**src/rtl/uart_pkg.sv**
```systemverilog
// Shared definitions for the UART transmit path: arbiter FSM states and frame constants.
package uart_pkg;

  localparam int UART_BYTE_W     = 8;
  localparam int UART_FRAME_BITS = 12;

  typedef enum logic [2:0] {
    ST_IDLE,
    ST_HOLD,
    ST_ISSUE,
    ST_WAIT_ACK,
    ST_WAIT_DONE
  } arb_state_e;

endpackage

```
**src/rtl/uart_tx_arbiter_rr_pick.sv**
```systemverilog
// Combinational rotating-priority picker: searches upward from last_grant+1 with
// wrap and returns the first active request as one-hot, index and any flag.
module rr_pick #(
  parameter int N     = 4,
  parameter int IDX_W = (N > 1) ? $clog2(N) : 1
) (
  input  logic [N-1:0]     req,
  input  logic [IDX_W-1:0] last_grant,
  output logic [N-1:0]     gnt,
  output logic [IDX_W-1:0] idx,
  output logic             any
);

  always_comb begin
    logic [IDX_W-1:0] cand;
    gnt  = '0;
    idx  = '0;
    any  = 1'b0;
    cand = '0;
    for (int k = 1; k <= N; k++) begin
      cand = IDX_W'((int'(last_grant) + k) % N);
      if (!any && req[cand]) begin
        any       = 1'b1;
        gnt[cand] = 1'b1;
        idx       = cand;
      end
    end
  end

endmodule

```
**src/rtl/uart_tx_arbiter.sv**
```systemverilog
// Round-robin arbiter sharing one UartTx among NUM_REQ requesters; a grant is
// held for a whole packet, with a hold timeout and a busy-acknowledge check.
module uart_tx_arbiter
  import uart_pkg::*;
#(
  parameter int NUM_REQ  = 4,
  parameter int TIMEOUT  = 4096,
  parameter int ACK_WAIT = 4
) (
  input  logic                           clk,
  input  logic                           nrst,
  input  logic [NUM_REQ-1:0]             req_valid,
  input  logic [UART_BYTE_W*NUM_REQ-1:0] req_data,
  input  logic [NUM_REQ-1:0]             req_last,
  output logic [NUM_REQ-1:0]             req_ready,
  output logic [UART_BYTE_W-1:0]         tx_data,
  output logic                           tx_latch,
  input  logic                           tx_busy,
  output logic                           grant_active,
  output logic [$clog2(NUM_REQ)-1:0]     grant_idx,
  output logic                           lock_abort,
  output logic                           tx_err
);

  localparam int IDX_W = $clog2(NUM_REQ);
  localparam int HC_W  = $clog2(TIMEOUT + 1);
  localparam int AC_W  = $clog2(ACK_WAIT + 1);
  localparam logic [HC_W-1:0]  HOLD_LIMIT = HC_W'(TIMEOUT - 1);
  localparam logic [AC_W-1:0]  ACK_LIMIT  = AC_W'(ACK_WAIT - 1);
  localparam logic [IDX_W-1:0] LAST_INIT  = IDX_W'(NUM_REQ - 1);

  arb_state_e             state, state_nxt;
  logic                   lock;
  logic [IDX_W-1:0]       last_grant;
  logic [HC_W-1:0]        hold_cnt;
  logic [AC_W-1:0]        ack_cnt;

  logic [NUM_REQ-1:0]     pick_gnt;
  logic [IDX_W-1:0]       pick_idx;
  logic                   pick_any;

  logic [NUM_REQ-1:0]     sel;
  logic                   accept;
  logic [IDX_W-1:0]       acc_idx;
  logic [UART_BYTE_W-1:0] acc_data;
  logic                   acc_last;
  logic                   owner_valid;
  logic                   abort_fire;
  logic                   ack_fail;
  logic                   done;

  logic [UART_BYTE_W-1:0] req_byte [NUM_REQ];

  for (genvar g = 0; g < NUM_REQ; g++) begin : g_bytes
    assign req_byte[g] = req_data[UART_BYTE_W*g +: UART_BYTE_W];
  end

  rr_pick #(
    .N     (NUM_REQ),
    .IDX_W (IDX_W)
  ) u_pick (
    .req        (req_valid),
    .last_grant (last_grant),
    .gnt        (pick_gnt),
    .idx        (pick_idx),
    .any        (pick_any)
  );

  assign owner_valid = req_valid[grant_idx];

  // Accept path: combinational from req_valid / tx_busy
  always_comb begin
    sel = '0;
    if (state == ST_IDLE && pick_any) begin
      sel = pick_gnt;
    end else if (state == ST_HOLD) begin
      sel = NUM_REQ'(1) << grant_idx;
    end
    req_ready = '0;
    if ((state == ST_IDLE || state == ST_HOLD) && !tx_busy) begin
      req_ready = req_valid & sel;
    end
    accept   = |req_ready;
    acc_idx  = (state == ST_HOLD) ? grant_idx : pick_idx;
    acc_data = req_byte[acc_idx];
    acc_last = req_last[acc_idx];
  end

  always_comb begin
    state_nxt  = state;
    abort_fire = 1'b0;
    ack_fail   = 1'b0;
    done       = 1'b0;
    case (state)
      ST_IDLE: begin
        if (accept) state_nxt = ST_ISSUE;
      end
      ST_HOLD: begin
        // An owner byte in the timeout cycle still wins over the abort
        if (accept) begin
          state_nxt = ST_ISSUE;
        end else if (!owner_valid && hold_cnt == HOLD_LIMIT) begin
          abort_fire = 1'b1;
          state_nxt  = ST_IDLE;
        end
      end
      ST_ISSUE: state_nxt = ST_WAIT_ACK;
      ST_WAIT_ACK: begin
        if (tx_busy) begin
          state_nxt = ST_WAIT_DONE;
        end else if (ack_cnt >= ACK_LIMIT) begin
          ack_fail = 1'b1;
          done     = 1'b1;
        end
      end
      ST_WAIT_DONE: begin
        if (!tx_busy) done = 1'b1;
      end
      default: state_nxt = ST_IDLE;
    endcase
    if (done) state_nxt = lock ? ST_HOLD : ST_IDLE;
  end

  // Registered state, grant bookkeeping and output pulses
  always_ff @(posedge clk or negedge nrst) begin
    if (!nrst) begin
      state        <= ST_IDLE;
      lock         <= 1'b0;
      last_grant   <= LAST_INIT;
      grant_idx    <= '0;
      grant_active <= 1'b0;
      tx_latch     <= 1'b0;
      lock_abort   <= 1'b0;
      tx_err       <= 1'b0;
    end else begin
      state      <= state_nxt;
      tx_latch   <= accept;
      lock_abort <= abort_fire;
      tx_err     <= ack_fail;
      if (accept) begin
        grant_idx    <= acc_idx;
        last_grant   <= acc_idx;
        grant_active <= 1'b1;
        lock         <= !acc_last;
      end else if (abort_fire) begin
        lock         <= 1'b0;
        grant_active <= 1'b0;
      end else if (done && !lock) begin
        grant_active <= 1'b0;
      end
    end
  end

  always_ff @(posedge clk or negedge nrst) begin
    if (!nrst) begin
      hold_cnt <= '0;
      ack_cnt  <= '0;
    end else begin
      if (state == ST_HOLD && !owner_valid) hold_cnt <= hold_cnt + 1'b1;
      else                                  hold_cnt <= '0;
      if (state == ST_ISSUE || state == ST_WAIT_ACK) ack_cnt <= ack_cnt + 1'b1;
      else                                           ack_cnt <= '0;
    end
  end

  // tx_data only changes on accept and otherwise holds the last byte sent
  always_ff @(posedge clk or negedge nrst) begin
    if (!nrst) begin
      tx_data <= '0;
    end else if (accept) begin
      tx_data <= acc_data;
    end
  end

endmodule

```
**config.mk**
```make
export PLATFORM = asap7
export DESIGN_NAME = uart_tx_arbiter
export DESIGN_NICKNAME = d
export VERILOG_FILES = /design/src/rtl/uart_pkg.sv /design/src/rtl/uart_tx_arbiter_rr_pick.sv /design/src/rtl/uart_tx_arbiter.sv
export SDC_FILE = /design/constraint.sdc
export NUM_CORES = 1
export LEC_CHECK = 0
export BUFFER_PORTS_ARGS = -buffer_cell BUFx2_ASAP7_75t_R
export CAP_MARGIN = 20
export CORE_MARGIN = 1.2
export CORE_UTILIZATION = 57
export CORNER = BC
export DETAILED_ROUTE_END_ITERATION = 8
export PLACE_DENSITY = 0.84
export SLEW_MARGIN = 5
export SYNTH_ARGS = -nofsm -noshare
export SYNTH_HDL_FRONTEND = slang
export SYNTH_SLANG_ARGS = --single-unit
```
**constraint.sdc**
```tcl
# times in ps, capacitances in fF
create_clock -name clk -period 710 [get_ports clk]
set_input_delay 177.5 -clock clk [delete_from_list [all_inputs] [get_ports clk]]
set_output_delay 177.5 -clock clk [all_outputs]
set_load 2 [all_outputs]
```
== Yosys cells after proc, flatten, opt, wreduce, memory -nomap -nowiden ==
Cells that the tools add are included.
Word-level totals
  bits in registers: 36
  output and inout bits: 18
  logic and storage cells: 131
Cells by class
  add/sub/neg operators: 6
  magnitude comparators: 12
  equality and inequality tests: 9
  shift-type cells: 1
  mux-type cells: 61
  bitwise logic cells: 5
  reductions and logical operators: 26
Operator list (count)
  $mux W4: 7
  $mux W1: 27
  $lt A2 B3 Y1 const B: 6
  $mux W3: 6
  $bmux W8 S2: 1
  $mux W8: 2
  $pmux W3 S5: 1
  $add A13 B1 Y13 const B: 1
  $eq A13 B12 Y1 const B: 1
  $mux W13: 1
  $bmux W1 S2: 6
  $logic_and A1 B1 Y1: 12
  $or A4 B4 Y4: 3
  $mux W2: 5
  $demux W1 S2: 4
  $ge A2 B1 Y1 const B: 4
  $logic_not A1 Y1: 7
  $eq A3 B2 Y1 const B: 2
  $ne A3 B3 Y1 const B: 2
  $add A2 B1 Y2 const B: 2
  $add A2 B2 Y2 const B: 2
  $and A4 B4 Y4: 1
  $ne A4 B3 Y1 const B: 1
  $reduce_and A4 Y1: 1
  14 further kinds: 15

== Longest topological paths before layout ==
  depth after elaboration: 22
  depth in mapped cells: 9
  mapped depth without buffers: 6

== Hierarchy ==
A second synthesis with hierarchy kept.
Unflattened totals
  cell total of the unflattened synthesis: 273
  area, all modules: 36.377 um2
Modules (own cells, without submodules)
  uart_tx_arbiter: instances 1, cells an instance 239, area each 32.951 um2, seq. area each 13.647 um2
  rr_pick: instances 1, cells an instance 34, area each 3.426 um2, seq. area each 0.000 um2

== Worst setup path after synthesis ==
Ideal clock, no wire load.
  path type: input to output
  from: in req_valid[1]
  to: out req_ready[3]
  arrival: 273.3 ps
  slack: 259.2 ps
  stages on the path: 5
  buffers on the path: 1
  path through: BUFx2 OR3x1 OA31x2 AOI21x1 OR2x2
Between the ends
  longest elaborated chain between the ends: 16
  elaborated cells on any way between the ends: 29
RTL lines
  start: declaration: RTL line uart_tx_arbiter.sv:12  | input logic [NUM_REQ-1:0] req_valid,
  $bmux W1 S2: RTL line uart_tx_arbiter_rr_pick.sv:22  | if (!any && req[cand]) begin
  $mux W1 (not written as such): RTL line uart_tx_arbiter_rr_pick.sv:22
  $mux W1: RTL line uart_tx_arbiter_rr_pick.sv:22
  $logic_not A1 Y1: RTL line uart_tx_arbiter_rr_pick.sv:22
  $logic_and A1 B1 Y1: RTL line uart_tx_arbiter_rr_pick.sv:22
  $mux W1: RTL line uart_tx_arbiter_rr_pick.sv:22
  $logic_not A1 Y1: RTL line uart_tx_arbiter_rr_pick.sv:22
  $logic_and A1 B1 Y1: RTL line uart_tx_arbiter_rr_pick.sv:22
  $mux W1: RTL line uart_tx_arbiter_rr_pick.sv:22
  $logic_not A1 Y1: RTL line uart_tx_arbiter_rr_pick.sv:22
  $logic_and A1 B1 Y1: RTL line uart_tx_arbiter_rr_pick.sv:22
  $mux W1: RTL line uart_tx_arbiter_rr_pick.sv:22
  $logic_and A1 B1 Y1: RTL line uart_tx_arbiter.sv:74  | if (state == ST_IDLE && pick_any) begin
  $mux W4 *: RTL line uart_tx_arbiter.sv:74
  $and A4 B4 Y4 *: RTL line uart_tx_arbiter.sv:81  | req_ready = req_valid & sel;
  $mux W4 *: RTL line uart_tx_arbiter.sv:80  | if ((state == ST_IDLE || state == ST_HOLD) && !tx_busy) begin
  end: declaration: RTL line uart_tx_arbiter.sv:15  | output logic [NUM_REQ-1:0] req_ready,
Every way passes the cells marked *; elsewhere a longest branch is shown, timed or not. The select of a mux whose other input is x is not followed.

== Worst setup path in the final report ==
  from: in req_valid[3]
  to: out req_ready[3]
Between the ends
  longest elaborated chain between the ends: 16
  elaborated cells on any way between the ends: 29
RTL lines (RTL line)
  $bmux W1 S2: uart_tx_arbiter_rr_pick.sv:22
  $mux W1 (not written as such): uart_tx_arbiter_rr_pick.sv:22
  $mux W1: uart_tx_arbiter_rr_pick.sv:22
  $logic_not A1 Y1: uart_tx_arbiter_rr_pick.sv:22
  $logic_and A1 B1 Y1: uart_tx_arbiter_rr_pick.sv:22
  $mux W1: uart_tx_arbiter_rr_pick.sv:22
  $logic_not A1 Y1: uart_tx_arbiter_rr_pick.sv:22
  $logic_and A1 B1 Y1: uart_tx_arbiter_rr_pick.sv:22
  $mux W1: uart_tx_arbiter_rr_pick.sv:22
  $logic_not A1 Y1: uart_tx_arbiter_rr_pick.sv:22
  $logic_and A1 B1 Y1: uart_tx_arbiter_rr_pick.sv:22
  $mux W1: uart_tx_arbiter_rr_pick.sv:22
  $logic_and A1 B1 Y1: uart_tx_arbiter.sv:74
  $mux W4: uart_tx_arbiter.sv:74
  $and A4 B4 Y4 *: uart_tx_arbiter.sv:81
  $mux W4 *: uart_tx_arbiter.sv:80
Marks and branches as above.

==> impl_results.md <==
* Clk pwr share at 0.112
* Fill count at 400
* Drt wl/cell at 1.889 um
* Hold path cells at 1
* Fraction of layout instances using a drive strength above 1 at 0.3557
* DRT Pass-1 Iters at 4
* Commonest cells after routing, fill and taps aside: BUFx2, DFFASRHQNx1, TIEHIx1, AND3x1, INVx1
* Antenna viol nets, final at 0
* Sequential area share after synthesis at 0.3651
* Cell mode on critical path: BUFx2
* Unique cell type count in the Yosys netlist at 32
* Max-cap viol count at 0
* Fin Clk Skew at 3.818 ps
* M4 Wirelength at 81 um
* R2r startpoint: state[0]$_DFFE_PN0P_
* RSZ-0062 raised after global routing: no
* Starting Density at 0.5934
* Port bufs at 60
* Core Region at 63.00 sq um
* CP cell instances: BUFx2 > INVx1 > OR4x1 > AOI21x1 > OR2x2 > BUFx2
* IR drop worst, VDD at 2526 uV
* Placed inst area at 43.01 sq um
* P_leak at 21.98 nW
* Mapped cell area at 37.38 sq um
* Register-to-register setup slack at 389 ps
* Comb pwr share at 0.622
* Peak Freq at 2125 MHz
* WHS at 42.71 ps
* Post-CTS Setup Inserts at 0
* Cell area after layout at 43.77 sq um
* Slew Viols, Final at 0
* Site row count at 29
* Min-Delay Endpoint: grant_idx[0]$_DFFE_PN0P_
* CTS tree: done
* Power Dens Cells at 9972 mW/mm^2
* CP max-delay cell: OR4x1
* Status: complete, no violations
* Yosys top cell by area: DFFASRHQNx1
* Root buf cell: BUFx2
* DR WL M3 at 374 um
* Commonest non-fill, non-tap cell in the layout: BUFx2
* Startpoint Class: primary input
* Die width at 10.50 um
* CTS Buf Count at 5
* Grt ovf at 0
* Syn avg cell area at 0.1345 sq um
* Power Total at 0.4364 mW
* Critical Path RT at 533 ps
* WL M2 at 281 um
* Die Span Y at 10.50 um
* R2r endpoint: grant_active$_DFFE_PN0P_
* FF-to-FF path depth at 6
* Hold Startpoint: grant_idx[0]$_DFFE_PN0P_
* Crit path capture type: output port
* P_sw at 0.1988 mW
* Final setup violation count at 0
* Skew-Pair Late Insertion Delay at 40 ps
* Seq cells post-synth at 36
* Top-area cell type share of the netlist area at 0.3651
* Via-per-instance ratio at 7.248
* Area Overhead vs Synth at 17.08%
* RePlAce Congestion at 0.5771
* Tcrit/Tclk final at 0.6627
* Number of diodes at 0
* Switching Fraction at 0.4555
* CP Class: primary input to output port
* Crit path max fanout at 12
* Cell Int Power at 0.2376 mW
* Async S/R FF share, synth at 1.000
* Initial DRC Count at 138
* Largest stage delay, worst path at 28 ps
* Area of the multi-input gates at 20.53 sq um
* Die area at 110.2 sq um
* Hpwl dp at 569.8 um
* Synth Instances at 278
* Post-CTS sizing at 0
* Total number of vias at 3008
* Layout Nets at 399
* Largest cells by area after synthesis: DFFASRHQNx1, OA211x2, AND3x1, AND4x1, OR4x1
* HP Class: register to register
* CP arrival at 293 ps
* Seq. cell area at 13.65 sq um
* Reg power frac at 0.266
* Post-synth top flop: DFFASRHQNx1
* Max-slew headroom at 0.5913
* Largest net degree at the start of global routing at 37
* Final hold violations at 0
* Top-Level Pins at 61
* Setup_tns at 0 ps
* Vias in the first global route at 2761
* Fin crit period at 470.5 ps
* GRT Total Usage at 0.08679
* Syn. warnings at 1
* DRC viols at 0
* First-pass GRT wire length at 1267 um
* Post-CTS Hold Fix Bufs at 0
* WL final at 784 um
* H-tree depth at 2
* Deepest clock path buffer count at 2
* Worst slew pin tran at 130.8 ps
* Clock-pin transition on the worst setup and hold timing paths at 26 ps
* Sink Count at 36
[layout make-up]
type | instances | share of cell area
tie cells | 36 | 0.03598
well taps | 58 | 0.03864
inverters | 27 | 0.02732
clock buffers | 6 | 0.01366
flip-flops and latches | 36 | 0.3118
repair buffers | 60 | 0.09993
multi-input cells | 190 | 0.4690
clock inverters | 2 | 0.003664
[metrics by stage]
stage / cells / util / worst slack [ps]
2_1_floorplan: 313 / - / 259.2
3_3_place_gp: 407 / 0.6827 / 242.1
3_5_place_dp: 407 / 0.6827 / 240.9
4_1_cts: 415 / 0.6947 / 240.7
5_1_grt: 415 / 0.6947 / 235.7
6_report: 415 / 0.6947 / 239.5
[routing by layer]
layer	up-vias	GRT usage	part of all wire
M1	1136	-	-
M2	1599	0.2019	0.36
M3	231	0.1628	0.48
M4	42	0.02375	0.10
M5	0	0.03751	0.059
M6	0	0	0
M7	-	0	0
[cells by family after synthesis]
logic type             Yosys count  share of synthesized area
buffers and inverters           51                    0.08463
AND/OR/NAND/NOR                115                     0.2952
flip-flops                      36                     0.3651
other                            1                   0.001170
AO/OA/AOI/OAI                   72                     0.2410
XOR/XNOR                         3                    0.01287
[critical path: cells and delay by family]
family / cells / cell delay, ps
buffers and inverters: 3 / 48
and+or+nand+nor: 2 / 47
AOI/OAI and AO/OA: 1 / 17
[synthesized netlist by cell type (all sizes together), types with 4 or more instances]
cell type / count
AND2: 9
AND3: 27
AND4: 20
AO21: 14
AO221: 4
AO31: 4
AOI21: 5
BUF: 24
DFFASRHQN: 36
INV: 27
NAND2: 15
NOR2: 4
OA21: 4
OA211: 23
OAI21: 11
OR2: 10
OR3: 9
OR4: 13
OR5: 4
[power by group through the flow]
stage          combinational [mW]  sequential [mW]  clock [mW]
6_report                    0.271            0.116      0.0488
2_1_floorplan               0.260            0.103           0
3_3_place_gp                0.268            0.118           0
4_1_cts                     0.270            0.116      0.0492
3_5_place_dp                0.270            0.118           0
5_1_grt                     0.283            0.118      0.0514
[worst max-delay path by stage]
| stage | startpoint | endpoint | slack (ps) |
|---|---|---|---|
| floorplan | req_valid[1] | req_ready[3] | 259 |
| global placement | req_valid[3] | req_ready[3] | 242 |
| detailed placement | req_valid[1] | req_ready[3] | 241 |
| CTS | req_valid[1] | req_ready[3] | 241 |
| global route | req_valid[3] | req_ready[3] | 236 |
| finish | req_valid[3] | req_ready[3] | 239 |
[sequential cells by signal (all words and copies together), names as in the netlist, 2 cells and up]
name and flops:
grant_idx 2, state 3, hold_cnt 13, ack_cnt 3
last_grant 2, tx_data 8
No activity file was read; power rests on OpenSTA's default activity.
